===== src/rtl/amstrad_tape_pkg.sv =====
// Shared state encodings and word-format constants for the tape player.
package amstrad_tape_pkg;

   typedef enum logic [2:0] {
      P_STOP,
      P_LO,
      P_HI,
      P_RUN,
      P_END
   } pulse_state_t;

   typedef enum logic {
      F_IDLE,
      F_REQ
   } fetch_state_t;

   localparam int WORD_PAUSE_BIT = 15;
   localparam int WORD_COUNT_W   = 15;

endpackage


===== src/rtl/amstrad_tape_player_if.sv =====
// Byte read port from the tape player into the SDRAM arbiter.
interface amstrad_tape_player_if #(parameter int ADDR_W = 25);

   logic              mem_req;
   logic [ADDR_W-1:0] mem_addr;
   logic              mem_ack;
   logic [7:0]        mem_din;

   modport master (output mem_req, output mem_addr, input mem_ack, input mem_din);
   modport slave  (input mem_req, input mem_addr, output mem_ack, output mem_din);

endinterface


===== src/rtl/amstrad_tape_fifo.sv =====
// Small synchronous byte FIFO with first-word fall-through output and flush.
module amstrad_tape_fifo #(
   parameter int DEPTH = 8
) (
   input  logic       clk,
   input  logic       reset,
   input  logic       flush,
   input  logic       push,
   input  logic [7:0] din,
   input  logic       pop,
   output logic [7:0] dout,
   output logic       full,
   output logic       empty
);

   localparam int PTR_W = $clog2(DEPTH);

   logic [7:0]     mem_reg [DEPTH];
   logic [PTR_W:0] wr_ptr_reg;
   logic [PTR_W:0] rd_ptr_reg;
   logic           do_push;
   logic           do_pop;

   // Extra pointer bit distinguishes full from empty when the indices match.
   assign empty   = (wr_ptr_reg == rd_ptr_reg);
   assign full    = (wr_ptr_reg[PTR_W] != rd_ptr_reg[PTR_W]) &&
                    (wr_ptr_reg[PTR_W-1:0] == rd_ptr_reg[PTR_W-1:0]);
   assign do_push = push && !full;
   assign do_pop  = pop && !empty;
   assign dout    = mem_reg[rd_ptr_reg[PTR_W-1:0]];

   always_ff @(posedge clk) begin
      if (reset || flush) begin
         wr_ptr_reg <= '0;
         rd_ptr_reg <= '0;
      end else begin
         if (do_push) wr_ptr_reg <= wr_ptr_reg + 1'b1;
         if (do_pop)  rd_ptr_reg <= rd_ptr_reg + 1'b1;
      end
   end

   always_ff @(posedge clk) begin
      if (do_push) mem_reg[wr_ptr_reg[PTR_W-1:0]] <= din;
   end

endmodule


===== src/rtl/amstrad_tape_player.sv =====
// Streams a pulse-duration tape image from SDRAM and drives the motherboard tape_in level.
module amstrad_tape_player
   import amstrad_tape_pkg::*;
#(
   parameter int ADDR_W      = 25,
   parameter int FIFO_DEPTH  = 8,
   parameter int PAUSE_SHIFT = 10
) (
   input  logic                  clk,
   input  logic                  reset,
   input  logic                  ce_4,
   input  logic                  tape_motor,
   input  logic                  tape_play,
   input  logic                  tape_rewind,
   input  logic                  tape_ready,
   input  logic [ADDR_W-1:0]     tape_size,
   amstrad_tape_player_if.master mem,
   output logic                  tape_in,
   output logic                  tape_active,
   output logic [ADDR_W-1:0]     tape_pos
);

   localparam int CNT_W = WORD_COUNT_W + PAUSE_SHIFT;

   fetch_state_t      f_state_reg, f_state_next;
   pulse_state_t      p_state_reg, p_state_next;
   logic [ADDR_W-1:0] addr_reg;
   logic              discard_reg;
   logic [ADDR_W-1:0] size_even;
   logic              bytes_left;
   logic              flush;
   logic              tick;

   logic              fifo_push, fifo_pop, fifo_full, fifo_empty;
   logic [7:0]        fifo_dout;

   logic [7:0]        lo_reg;
   logic [CNT_W-1:0]  cnt_reg;
   logic              pause_reg;
   logic              tape_in_reg;
   logic [ADDR_W-1:0] tape_pos_reg;

   logic [15:0]       word_next;
   logic [CNT_W-1:0]  load_raw, load_cnt;

   assign flush      = tape_rewind || !tape_ready;
   assign tick       = ce_4 && tape_motor && tape_play;
   // A trailing odd byte can never form a word, so it is never fetched.
   assign size_even  = tape_size & ~ADDR_W'(1);
   assign bytes_left = (addr_reg < size_even);
   assign fifo_push  = (f_state_reg == F_REQ) && mem.mem_ack && !discard_reg && !flush;

   amstrad_tape_fifo #(.DEPTH(FIFO_DEPTH)) u_fifo (
      .clk   (clk),
      .reset (reset),
      .flush (flush),
      .push  (fifo_push),
      .din   (mem.mem_din),
      .pop   (fifo_pop),
      .dout  (fifo_dout),
      .full  (fifo_full),
      .empty (fifo_empty)
   );

   // ---------------- fetch FSM ----------------
   always_ff @(posedge clk) begin
      if (reset) f_state_reg <= F_IDLE;
      else       f_state_reg <= f_state_next;
   end

   always_comb begin
      f_state_next = f_state_reg;
      case (f_state_reg)
         F_IDLE:  if (!flush && !fifo_full && bytes_left) f_state_next = F_REQ;
         F_REQ:   if (mem.mem_ack) f_state_next = F_IDLE;
         default: f_state_next = F_IDLE;
      endcase
   end

   always_comb begin
      mem.mem_req = (f_state_reg == F_REQ);
   end

   assign mem.mem_addr = addr_reg;

   // A rewind during an outstanding request keeps the address stable until the
   // ack arrives; the returned byte is dropped and the address then restarts at 0.
   always_ff @(posedge clk) begin
      if (reset) begin
         addr_reg    <= '0;
         discard_reg <= 1'b0;
      end else if (flush) begin
         if (f_state_reg == F_REQ && !mem.mem_ack) begin
            discard_reg <= 1'b1;
         end else begin
            addr_reg    <= '0;
            discard_reg <= 1'b0;
         end
      end else if (f_state_reg == F_REQ && mem.mem_ack) begin
         if (discard_reg) begin
            addr_reg    <= '0;
            discard_reg <= 1'b0;
         end else begin
            addr_reg <= addr_reg + 1'b1;
         end
      end
   end

   // ---------------- pulse FSM ----------------
   always_ff @(posedge clk) begin
      if (reset) p_state_reg <= P_STOP;
      else       p_state_reg <= p_state_next;
   end

   always_comb begin
      p_state_next = p_state_reg;
      if (flush) begin
         p_state_next = P_STOP;
      end else begin
         case (p_state_reg)
            P_STOP: p_state_next = P_LO;
            P_LO: begin
               if (!fifo_empty)                     p_state_next = P_HI;
               else if (!bytes_left && !discard_reg) p_state_next = P_END;
            end
            P_HI:    if (!fifo_empty) p_state_next = P_RUN;
            P_RUN:   if (tick && cnt_reg == CNT_W'(1)) p_state_next = P_LO;
            P_END:   p_state_next = P_END;
            default: p_state_next = P_STOP;
         endcase
      end
   end

   always_comb begin
      tape_active = (p_state_reg == P_RUN);
      fifo_pop    = (p_state_reg == P_LO || p_state_reg == P_HI) && !fifo_empty && !flush;
   end

   // Word count of zero still lasts one tick.
   always_comb begin
      word_next = {fifo_dout, lo_reg};
      load_raw  = CNT_W'(word_next[WORD_COUNT_W-1:0]);
      if (word_next[WORD_PAUSE_BIT]) load_raw = load_raw << PAUSE_SHIFT;
      load_cnt  = (load_raw == '0) ? CNT_W'(1) : load_raw;
   end

   always_ff @(posedge clk) begin
      if (reset) begin
         lo_reg       <= '0;
         cnt_reg      <= '0;
         pause_reg    <= 1'b0;
         tape_in_reg  <= 1'b0;
         tape_pos_reg <= '0;
      end else if (flush) begin
         tape_in_reg  <= 1'b0;
         tape_pos_reg <= '0;
      end else begin
         case (p_state_reg)
            P_LO: if (!fifo_empty) lo_reg <= fifo_dout;
            P_HI: begin
               if (!fifo_empty) begin
                  cnt_reg      <= load_cnt;
                  pause_reg    <= word_next[WORD_PAUSE_BIT];
                  tape_pos_reg <= tape_pos_reg + ADDR_W'(2);
                  if (word_next[WORD_PAUSE_BIT]) tape_in_reg <= 1'b0;
               end
            end
            P_RUN: begin
               if (tick) begin
                  if (cnt_reg == CNT_W'(1)) begin
                     if (!pause_reg) tape_in_reg <= ~tape_in_reg;
                  end else begin
                     cnt_reg <= cnt_reg - 1'b1;
                  end
               end
            end
            P_END:   tape_in_reg <= 1'b0;
            default: ;
         endcase
      end
   end

   assign tape_in  = tape_in_reg;
   assign tape_pos = tape_pos_reg;

endmodule


===== src/flat_wrapper.sv =====
// flat-port wrapper written by rule: the top's interface ports become plain ports
module amstrad_tape_player_flat import amstrad_tape_pkg::*;
#(
   parameter int ADDR_W      = 25,
   parameter int FIFO_DEPTH  = 8,
   parameter int PAUSE_SHIFT = 10
)
  (clk, reset, ce_4, tape_motor, tape_play, tape_rewind, tape_ready, tape_size, tape_in, tape_active, tape_pos, mem_mem_req, mem_mem_addr, mem_mem_ack, mem_mem_din);
  amstrad_tape_player_if #(.ADDR_W(ADDR_W)) mem_i ();
  input  logic clk;
  input  logic reset;
  input  logic ce_4;
  input  logic tape_motor;
  input  logic tape_play;
  input  logic tape_rewind;
  input  logic tape_ready;
  input  logic [ADDR_W-1:0] tape_size;
  output logic tape_in;
  output logic tape_active;
  output logic [ADDR_W-1:0] tape_pos;
  output wire logic [$bits(mem_i.mem_req)-1:0] mem_mem_req;
  output wire logic [$bits(mem_i.mem_addr)-1:0] mem_mem_addr;
  input wire logic [$bits(mem_i.mem_ack)-1:0] mem_mem_ack;
  input wire logic [$bits(mem_i.mem_din)-1:0] mem_mem_din;
  assign mem_mem_req = mem_i.mem_req;
  assign mem_mem_addr = mem_i.mem_addr;
  assign mem_i.mem_ack = mem_mem_ack;
  assign mem_i.mem_din = mem_mem_din;
  amstrad_tape_player #(.ADDR_W(ADDR_W), .FIFO_DEPTH(FIFO_DEPTH), .PAUSE_SHIFT(PAUSE_SHIFT)) u_core (.clk(clk), .reset(reset), .ce_4(ce_4), .tape_motor(tape_motor), .tape_play(tape_play), .tape_rewind(tape_rewind), .tape_ready(tape_ready), .tape_size(tape_size), .mem(mem_i), .tape_in(tape_in), .tape_active(tape_active), .tape_pos(tape_pos));
endmodule

===== config.mk =====
export PLATFORM = ihp-sg13g2
export DESIGN_NAME = amstrad_tape_player_flat
export DESIGN_NICKNAME = d
export VERILOG_FILES = /design/src/rtl/amstrad_tape_pkg.sv /design/src/rtl/amstrad_tape_player_if.sv /design/src/rtl/amstrad_tape_fifo.sv /design/src/rtl/amstrad_tape_player.sv /design/src/flat_wrapper.sv
export SDC_FILE = /design/constraint.sdc
export NUM_CORES = 1
export LEC_CHECK = 0
export CORE_ASPECT_RATIO = 0.7
export CORE_MARGIN = 18
export CORE_UTILIZATION = 65
export DETAILED_ROUTE_END_ITERATION = 8
export DONT_BUFFER_PORTS = 1
export PLACE_DENSITY_LB_ADDON = 0.15
export SLEW_MARGIN = 20
export SYNTH_ARGS = -nofsm -noshare
export SYNTH_HDL_FRONTEND = slang
export SYNTH_SLANG_ARGS = --single-unit
export TNS_END_PERCENT = 20

===== constraint.sdc =====
create_clock -name clk -period 3 [get_ports clk]
set_input_delay 0.75 -clock clk [delete_from_list [all_inputs] [get_ports clk]]
set_output_delay 0.75 -clock clk [all_outputs]
set_load 0.01 [all_outputs]

==> flow_metrics.env, run 1 <==
export IMPL_status="finished, violations left"
export IMPL_failed_checks="max-fanout violations"
export IMPL_ant_nets=0
export IMPL_total_power_uw=5520
export IMPL_start_util_pct=67.4
export IMPL_internal_power_uw=4670
export IMPL_dp_hpwl_mm=21.1
export IMPL_synth_cell_type_count=42
export IMPL_yosysWarnings=1
export IMPL_pwr_share_clk_pct=41.7
export IMPL_cts_tree="done"
export IMPL_leakage_uw=0.473
export IMPL_p_per_area_mw_per_mm2=296
export IMPL_cts_buffer_depth=3
export IMPL_layout_setup_ws_ns=0.925
export IMPL_hold_viol=0
export IMPL_reg2reg_slack_ns=0.93
export IMPL_cts_resized=0
export IMPL_placed_cells=1040
export IMPL_clk_pin_slew_worst_paths_ns=0.03
export IMPL_cts_sinks=164
export IMPL_syn_inst=914
export IMPL_globalplace_congestion=0.482
export IMPL_cts_buffers_inserted=49
export IMPL_taps=0
export IMPL_root_buffer="buf_8"
export IMPL_comb_power_share_pct=3.8
export IMPL_fillers=963
export IMPL_grt_first_pass_wirelength_mm=46.4
export IMPL_drt_first_pass_iters=4
export IMPL_pin_count=94
export IMPL_min_path_type="reg2reg"
export IMPL_max_cap_viol_count=0
export IMPL_worst_pin_slew_ns=0.433
export IMPL_syn_to_final_growth_pct=13.7
export IMPL_synth_area_mm2=0.0164
export IMPL_ys_ff_latch=164
export IMPL_fin_crit_ns=2.07
export IMPL_dieArea_mm2=0.0382
export IMPL_route_detailed_drc=0
export IMPL_cts_setup_buffers=0
export IMPL_clock_skew_ns=0.00985
export IMPL_end_kind="register"
export IMPL_yosysSeqAreaShare_pct=48.9
export IMPL_r2r_end="u_core.cnt_reg[4]$_SDFFE_PP0P_"
export IMPL_antenna_cells=0
export IMPL_tns_ns=0
export IMPL_grt_pass1_vias=6961
export IMPL_wl_mm=29.5
export IMPL_worstSetupStartpointType="register"
export IMPL_largest_reg_flops=64
export IMPL_r2r_start="u_core.cnt_reg[4]$_SDFFE_PP0P_"
export IMPL_pwr_share_seq_pct=54.5
export IMPL_final_nets=1132
export IMPL_antenna_found_initial=0
export IMPL_drive_gt1_share_pct=5.86
export IMPL_wl_per_cell_um=27.0
export IMPL_grt_max_degree=39
export IMPL_cp_required_ns=3.24
export IMPL_clock_latency_ns=0.37
export IMPL_swShare_pct=15.4
export IMPL_worstHoldStart="u_core.cnt_reg[23]$_SDFFE_PP0P_"
export IMPL_min_period_over_period_pct=69.2
export IMPL_relSlewSlack_pct=82.7
export IMPL_peakVddDrop_mv=5.78
export IMPL_die_h_um=169
export IMPL_via_per_inst=6.20
export IMPL_rsz0062_at_grt="false"
export IMPL_grt_overflow_total=0
export IMPL_fmax_ghz=0.482
export IMPL_drv_slew=0
export IMPL_mostFrequentLayoutCells="164 x dfrbpq_1, 164 x tiehi, 110 x nor2_1, 78 x mux2_1, 52 x nand2_1"
export IMPL_worstPathMaxFanout=8
export IMPL_drv_fanout=1
export IMPL_syn_area_per_cell_um2=18.0
export IMPL_post_place_ws_ns=0.627
export IMPL_min_delay_worst_endpoint="u_core.cnt_reg[23]$_SDFFE_PP0P_"
export IMPL_critPathKind="reg2reg"
export IMPL_htreeDepth=5
export IMPL_core_mm2=0.0244
export IMPL_grt_usage_pct=10.3
export IMPL_arrival_ns=2.32
export IMPL_port_buffers=0
export IMPL_row_count=34
export IMPL_drt_initial_drc_count=448
export IMPL_via_count=6774
export IMPL_dieWidth_um=226
export IMPL_setup_violations=0
export IMPL_final_cells=1093
export IMPL_hold_buffers=0
export IMPL_switchingPower_uw=853
export IMPL_whs_path_depth=2
export IMPL_reg2reg_depth=10
==> critical path, cell delays in order, from the launching register on <==
cell and delay [ns]:
dfrbpq_1 0.23, nor4_2 0.30, nand4_1 0.35, o21ai_1 0.22, a21oi_2 0.16, buf_1 0.15
buf_1 0.15, buf_1 0.17, o21ai_1 0.07, a22oi_1 0.09, nor2_1 0.07
==> how the worst max path moves through the flow <==
stage                                    from                               endpoint  slack [ns]
2_1_floorplan                     tape_rewind   u_core.mem.mem_addr[14]$_SDFFE_PP0P_        1.07
3_3_place_gp                      tape_rewind  u_core.u_fifo.mem_reg[3][7]$_DFFE_PP_        0.69
3_5_place_dp                      tape_rewind  u_core.u_fifo.mem_reg[3][7]$_DFFE_PP_        0.63
4_1_cts                           tape_rewind  u_core.u_fifo.mem_reg[3][0]$_DFFE_PP_        0.96
5_1_grt        u_core.cnt_reg[4]$_SDFFE_PP0P_         u_core.cnt_reg[4]$_SDFFE_PP0P_        0.76
6_report       u_core.cnt_reg[4]$_SDFFE_PP0P_         u_core.cnt_reg[4]$_SDFFE_PP0P_        0.93
==> synth_stat cells, drive strengths merged <==
| master | count | area share, % |
|---|---|---|
| nor2b | 22 | 1.2 |
| dlygate4sd2 | 1 | 0.088 |
| nand2b | 22 | 1.2 |
| and4 | 5 | 0.44 |
| nand3 | 23 | 1.3 |
| nor3 | 31 | 1.8 |
| a22oi | 25 | 1.7 |
| xor2 | 38 | 3.4 |
| o21ai | 47 | 2.6 |
| and2 | 16 | 0.88 |
| buf | 74 | 4.4 |
| or4 | 7 | 0.62 |
| inv | 39 | 1.3 |
| a21oi | 31 | 1.8 |
| a21o | 11 | 0.86 |
| and3 | 5 | 0.39 |
| a221oi | 10 | 0.88 |
| mux2 | 78 | 8.6 |
| tiehi | 1 | 0.044 |
| nand2 | 53 | 2.4 |
| nor2 | 111 | 4.9 |
| dfrbpq | 164 | 49 |
| mux4 | 16 | 3.7 |
| or3 | 6 | 0.48 |
| nand3b | 2 | 0.15 |
| xnor2 | 29 | 2.6 |
| nand4 | 17 | 1.1 |
| or2 | 8 | 0.44 |
| tielo | 1 | 0.044 |
| nor4 | 21 | 1.8 |
==> cell families (layout without fill, tap and decap cells) <==
logic type | count (synthesis) | after routing | share of synthesized area, %
AO/OA/AOI/OAI | 124 | 124 | 7.81
XOR/XNOR | 67 | 67 | 5.92
buffers and inverters | 114 | 130 | 5.84
flip-flops | 164 | 164 | 48.9
multiplexers | 94 | 94 | 12.3
other | 2 | 165 | 0.0884
AND/OR/NAND/NOR | 349 | 349 | 19.1
==> power by group through the flow <==
stage	sequential [uW]	combinational, uW	clock (uW)
after floorplan	3030	174	0
after global placement	3030	200	0
after detailed placement	3030	203	0
after CTS	3010	206	2320
after global routing	3010	235	2430
final	3010	212	2300
==> layer usage <==
metal	up-vias	GRT usage, %	wire length, um
Metal5	-	0	12
Metal4	2	0.209	970
Metal3	171	16.3	12900
Metal2	3111	25.9	15600
Metal1	3490	-	-
==> through the flow <==
step | hold slack, ns | instance area [um2] | utilization (%)
2_1_floorplan | 0.282 | 17600 | -
3_3_place_gp | 0.295 | 17100 | 70.3
3_5_place_dp | 0.302 | 17100 | 70.3
4_1_cts | 0.310 | 18700 | 76.6
5_1_grt | 0.325 | 18700 | 76.6
6_report | 0.308 | 18700 | 76.6
==> layout make-up <==
class                   instances  area, um2  area share [%]
clock buffers                  49       1500            8.06
clock inverters                 4       21.8           0.117
inverters                      39        218            1.17
multi-input cells             634       7410            39.7
flip-flops and latches        164       8030            43.0
tie cells                     165       1200            6.42
repair buffers                 38        276            1.48
Power figures use the tool's default switching activity.
==> inputs of run 2 (changes only) <==
CORE_UTILIZATION = 57   (was 65)
clock period = 1.7 ns   (was 3 ns; I/O delays follow)
==> run 2 against run 1 <==
The run still ends with max-fanout violations unresolved. Total power grew 77%. Final area rose by 2.5%. Sequential power is 76% higher. Final cell count up 4.1%. Clock-buffer cell count stayed put. Register-to-register slack worse by 0.81 ns. Setup slack worse by 0.81 ns. Wire length is 2.2% lower. Global-route usage fell by 1.3 points. Die area rose by 11%. Sequential share of layout area shrank 1.0 points. Critical endpoint is now u_core.cnt_reg[20]$_SDFFE_PP0P_.
==> flow_metrics.env, run 2 (same netlist as run 1, synthesis figures left out) <==
export IMPL_cts_tree="done"
export IMPL_min_period_over_period_pct=93.3
export IMPL_clock_skew_ns=0.00626
export IMPL_cts_buffer_depth=3
export IMPL_clock_latency_ns=0.37
export IMPL_largest_reg_flops=64
export IMPL_wl_metal4_um=331
export IMPL_layout_setup_ws_ns=0.113
export IMPL_peakVddDrop_mv=14.7
export IMPL_end_kind="register"
export IMPL_drt_first_pass_iters=4
export IMPL_final_cells=1138
export IMPL_globalplace_congestion=0.503
export IMPL_core_mm2=0.0283
export IMPL_final_nets=1177
export IMPL_route_detailed_drc=0
export IMPL_grt_usage_pct=9.05
export IMPL_relSlewSlack_pct=89.8
export IMPL_taps=0
export IMPL_reg2reg_depth=9
export IMPL_pwr_share_clk_pct=41.6
export IMPL_switchingPower_uw=1500
export IMPL_via_per_inst=5.77
export IMPL_grt_first_pass_wirelength_mm=45.2
export IMPL_pwr_share_seq_pct=54.4
export IMPL_setup_violations=0
export IMPL_fillers=1306
export IMPL_rsz0062_at_grt="false"
export IMPL_port_buffers=0
export IMPL_path_cells="buf_8 > mux4_1 > mux2_1 > buf_1 > and2_1 > buf_1 > a21o_1 > a22oi_1 > nor2_1"
export IMPL_cts_buffers_inserted=49
export IMPL_cp_required_ns=1.94
export IMPL_ant_nets=0
export IMPL_pin_count=94
export IMPL_max_stage_delay_ns=0.26
export IMPL_drive_gt1_share_pct=8.00
export IMPL_cts_sinks=164
export IMPL_wl_metal2_mm=15.0
export IMPL_grt_max_degree=39
export IMPL_start_util_pct=58.0
export IMPL_dieWidth_um=239
export IMPL_tns_ns=0
export IMPL_comb_power_share_pct=4.0
export IMPL_multi_input_area_mm2=0.00744
export IMPL_arrival_ns=1.83
export IMPL_crit_cells=9
export IMPL_mostFrequentLayoutCells="164 x dfrbpq_1, 164 x tiehi, 109 x nor2_1, 78 x mux2_1, 61 x buf_1"
export IMPL_drv_fanout=1
export IMPL_antenna_cells=0
export IMPL_failed_checks="max-fanout violations"
export IMPL_hold_buffers=0
export IMPL_seqCellArea_mm2=0.00803
export IMPL_status="finished, violations left"
export IMPL_cp_slowest_cell="mux2_1"
export IMPL_hold_viol=0
export IMPL_wl_per_cell_um=25.3
export IMPL_cpMostUsedCell="buf_1"
export IMPL_drt_initial_drc_count=310
export IMPL_placed_cells=1082
export IMPL_worstSetupStartpointType="register"
export IMPL_wl_metal3_mm=13.5
export IMPL_die_h_um=178
export IMPL_htreeDepth=5
export IMPL_wl_mm=28.8
export IMPL_max_cap_viol_count=0
export IMPL_root_buffer="buf_8"
export IMPL_antenna_found_initial=0
export IMPL_crit_buf_inv=3
export IMPL_post_place_ws_ns=0.0492
export IMPL_critPathKind="reg2reg"
export IMPL_clk_pin_slew_worst_paths_ns=0.03
export IMPL_critPathTopFamily="multiplexers"
export IMPL_fin_crit_ns=1.59
export IMPL_worst_pin_slew_ns=0.256
export IMPL_fmax_ghz=0.630
export IMPL_worstPathMaxFanout=8
export IMPL_grt_overflow_total=0
export IMPL_fin_util_pct=67.5
export IMPL_grt_pass1_vias=6878
export IMPL_swShare_pct=15.4
export IMPL_syn_to_final_growth_pct=16.5
export IMPL_dp_hpwl_mm=21.5
export IMPL_via_count=6564
export IMPL_p_per_area_mw_per_mm2=510
export IMPL_whs_path_depth=1
export IMPL_internal_power_uw=8250
export IMPL_dieArea_mm2=0.0425
export IMPL_row_count=37
export IMPL_leakage_uw=0.690
export IMPL_min_path_type="in2reg"
export IMPL_drv_slew=0
## run 2: area by class of cell
| cell class | count | share of cell area [%] |
|---|---|---|
| clock buffer | 49 | 7.86 |
| clock inverter | 4 | 0.114 |
| tie | 165 | 6.26 |
| inverter | 39 | 1.14 |
| timing repair buffer | 83 | 3.70 |
| multi-input combinational | 634 | 38.9 |
| sequential | 164 | 42.0 |
## run 2: what timing repair did
item / in CTS / in global routing
pin swaps: 0 / 1
setup endpoints to repair: 1 / 13
endpoints found under the hold margin: 0 / 0
gates resized for setup: 2 / 4
setup buffers: 0 / 3
## run 2: path summary, 6_finish.rpt
check	slack, ns	endpoint	start
setup reg to reg	0.11	u_core.cnt_reg[20]$_SDFFE_PP0P_	register
setup / recovery	0.11	u_core.cnt_reg[20]$_SDFFE_PP0P_	register
hold reg to reg	0.30	u_core.cnt_reg[23]$_SDFFE_PP0P_	u_core.cnt_reg[23]$_SDFFE_PP0P_
hold / removal	0.11	u_core.mem.mem_addr[18]$_SDFFE_PP0P_	reset
## run 2: layer usage
layer / global-route usage, % / vias up / share of wire [%]
Metal5: 0 / - / 0.16
Metal4: 0 / 3 / 1.1
Metal3: 15.8 / 70 / 47
Metal2: 20.9 / 2908 / 52
Metal1: - / 3583 / -
## run 2: worst register-to-register path: stages, from the launching register on
cell      delay, ns
dfrbpq_1       0.18
buf_8          0.10
mux4_1         0.20
mux2_1         0.26
buf_1          0.15
and2_1         0.11
buf_1          0.17
a21o_1         0.15
a22oi_1        0.07
nor2_1         0.08
## run 2: stage by stage
stage	cell area (um2)	hold slack, ns	total power (uW)
2_1_floorplan	17600	0.282	5650
3_3_place_gp	17500	0.295	5720
3_5_place_dp	17500	0.301	5730
4_1_cts	19100	0.105	9790
5_1_grt	19100	0.0947	10000
6_report	19100	0.110	9750
## run 2: power by group through the flow
stage	registers, uW	logic (uW)	clock network, uW
2_1_floorplan	5340	307	0
3_3_place_gp	5350	370	0
3_5_place_dp	5350	375	0
4_1_cts	5310	378	4110
5_1_grt	5310	429	4300
6_report	5310	386	4060
==> inputs of run 3 (changes only) <==
CAP_MARGIN = 0   (was default)
PLACE_DENSITY = 0.78   (was default)
PLACE_DENSITY_LB_ADDON = default   (was 0.15)
RECOVER_POWER = 25   (was default)
==> run 3 against run 2 <==
The run still ends with max-fanout violations unresolved. Final area about the same. Die area unchanged. Hold slack better by 0.0051 ns. Register-to-register slack about the same. Sequential power about the same. Wire length up 2.9%. Clock skew up 0.0080 ns. Final cell count up 0.26%. First-iteration DRC count up 7.7%. Core utilization down 0.051 points.
==> flow_metrics.env, run 3 (same netlist as run 1, synthesis figures left out) <==
export IMPL_hold_buffers=0
export IMPL_wl_per_cell_um=26.0
export IMPL_drt_initial_drc_count=334
export IMPL_setup_violations=0
export IMPL_arrival_ns=1.83
export IMPL_syn_to_final_growth_pct=16.4
export IMPL_clock_skew_ns=0.0143
export IMPL_mostFrequentLayoutCell="tiehi"
export IMPL_reg2reg_depth=9
export IMPL_cts_buffers_inserted=49
export IMPL_post_place_ws_ns=0.0608
export IMPL_critPathTopFamily="simple AND/OR/NAND/NOR gates"
export IMPL_wl_metal4_um=464
export IMPL_antenna_found_initial=0
export IMPL_core_mm2=0.0283
export IMPL_root_buffer="buf_8"
export IMPL_via_count=6771
export IMPL_dieWidth_um=239
export IMPL_wl_mm=29.6
export IMPL_clk_pin_slew_worst_paths_ns=0.03
export IMPL_dp_hpwl_mm=22.0
export IMPL_drt_first_pass_iters=4
export IMPL_globalplace_congestion=0.502
export IMPL_drv_slew=0
export IMPL_rsz0062_at_grt="true"
export IMPL_status="finished, violations left"
export IMPL_die_h_um=178
export IMPL_crit_cells=9
export IMPL_pin_count=94
export IMPL_leakage_uw=0.698
export IMPL_cp_slowest_cell="nor4_2"
export IMPL_worstPathMaxFanout=8
export IMPL_hold_viol=0
export IMPL_worst_pin_slew_ns=0.308
export IMPL_final_nets=1180
export IMPL_cts_tree="done"
export IMPL_cpMostUsedCell="o21ai_1"
export IMPL_grt_usage_pct=9.17
export IMPL_fin_crit_ns=1.58
export IMPL_largest_reg_flops=64
export IMPL_ant_nets=0
export IMPL_clock_latency_ns=0.37
export IMPL_drv_fanout=1
export IMPL_wl_metal2_mm=15.5
export IMPL_max_cap_viol_count=0
export IMPL_total_power_uw=9760
export IMPL_start_util_pct=58.0
export IMPL_cts_sinks=164
export IMPL_wl_metal3_mm=13.6
export IMPL_grt_max_degree=39
export IMPL_dieArea_mm2=0.0425
export IMPL_min_period_over_period_pct=93.0
export IMPL_via_per_inst=5.93
export IMPL_route_detailed_drc=0
export IMPL_htreeDepth=5
export IMPL_layout_setup_ws_ns=0.119
export IMPL_taps=0
export IMPL_fin_util_pct=67.5
export IMPL_whs_path_depth=1
export IMPL_max_stage_delay_ns=0.25
export IMPL_grt_pass1_vias=7009
export IMPL_mostFrequentLayoutCells="164 x tiehi, 163 x dfrbpq_1, 109 x nor2_1, 78 x mux2_1, 67 x buf_1"
export IMPL_port_buffers=0
export IMPL_drive_gt1_share_pct=7.54
export IMPL_crit_buf_inv=2
export IMPL_grt_overflow_total=0
export IMPL_grt_first_pass_wirelength_mm=46.1
export IMPL_relSlewSlack_pct=87.7
export IMPL_cp_required_ns=1.95
export IMPL_worstSetupStartpointType="register"
export IMPL_fmax_ghz=0.633
export IMPL_path_cells="nor4_2 > nand4_1 > o21ai_1 > a21oi_2 > buf_8 > buf_2 > o21ai_1 > a22oi_1 > nor2_1"
export IMPL_failed_checks="max-fanout violations"
export IMPL_cts_buffer_depth=3
export IMPL_row_count=37
export IMPL_end_kind="register"
export IMPL_peakVddDrop_mv=11.7
export IMPL_p_per_area_mw_per_mm2=510
export IMPL_min_path_type="in2reg"
export IMPL_critPathKind="reg2reg"
export IMPL_antenna_cells=0
run 3: stage by stage:
| step | setup TNS (ns) | cell area, um2 | instances | hold WS, ns |
|---|---|---|---|---|
| final | 0 | 19100 | 1141 | 0.115 |
| after global routing | -0.00584 | 19100 | 1141 | 0.116 |
| after CTS | 0 | 19100 | 1139 | 0.117 |
| after detailed placement | 0 | 17600 | 1086 | 0.293 |
| after global placement | 0 | 17600 | 1086 | 0.292 |
| after floorplan | 0 | 17600 | 1077 | 0.282 |
run 3: report_power, final:
group	switching, uW	internal (uW)
logic	221	165
clock network	1270	2800
registers	18.6	5290
run 3: layout make-up:
cell class | count | area, um2
Inverter | 39 | 218
Tie cell | 165 | 1200
Timing Repair Buffer | 86 | 713
Sequential cell | 164 | 8040
Clock buffer | 49 | 1500
Fill cell | 1268 | 9220
Multi-Input combinational cell | 634 | 7420
Clock inverter | 4 | 21.8
run 3: path summary, 6_finish.rpt:
kind	start	endpoint	slack, ns
max	u_core.cnt_reg[8]$_SDFFE_PP0P_	u_core.cnt_reg[3]$_SDFFE_PP0P_	0.12
min reg2reg	u_core.cnt_reg[19]$_SDFFE_PP0P_	u_core.cnt_reg[19]$_SDFFE_PP0P_	0.30
min	reset	u_core.mem.mem_addr[15]$_SDFFE_PP0P_	0.12
max reg2reg	u_core.cnt_reg[8]$_SDFFE_PP0P_	u_core.cnt_reg[3]$_SDFFE_PP0P_	0.12
run 3: layer usage:
| layer | part of all wire, % | global-route usage [%] |
|---|---|---|
| Metal3 | 46 | 15.5 |
| Metal5 | 0.0067 | 0 |
| Metal2 | 52 | 21.9 |
| Metal4 | 1.6 | 0.0420 |
run 3: timing repair:
item                       4_1_cts  5_1_grt
pin swaps                        0        2
resized for setup                1        4
setup endpoints to repair        1       14
setup buffers                    0        2
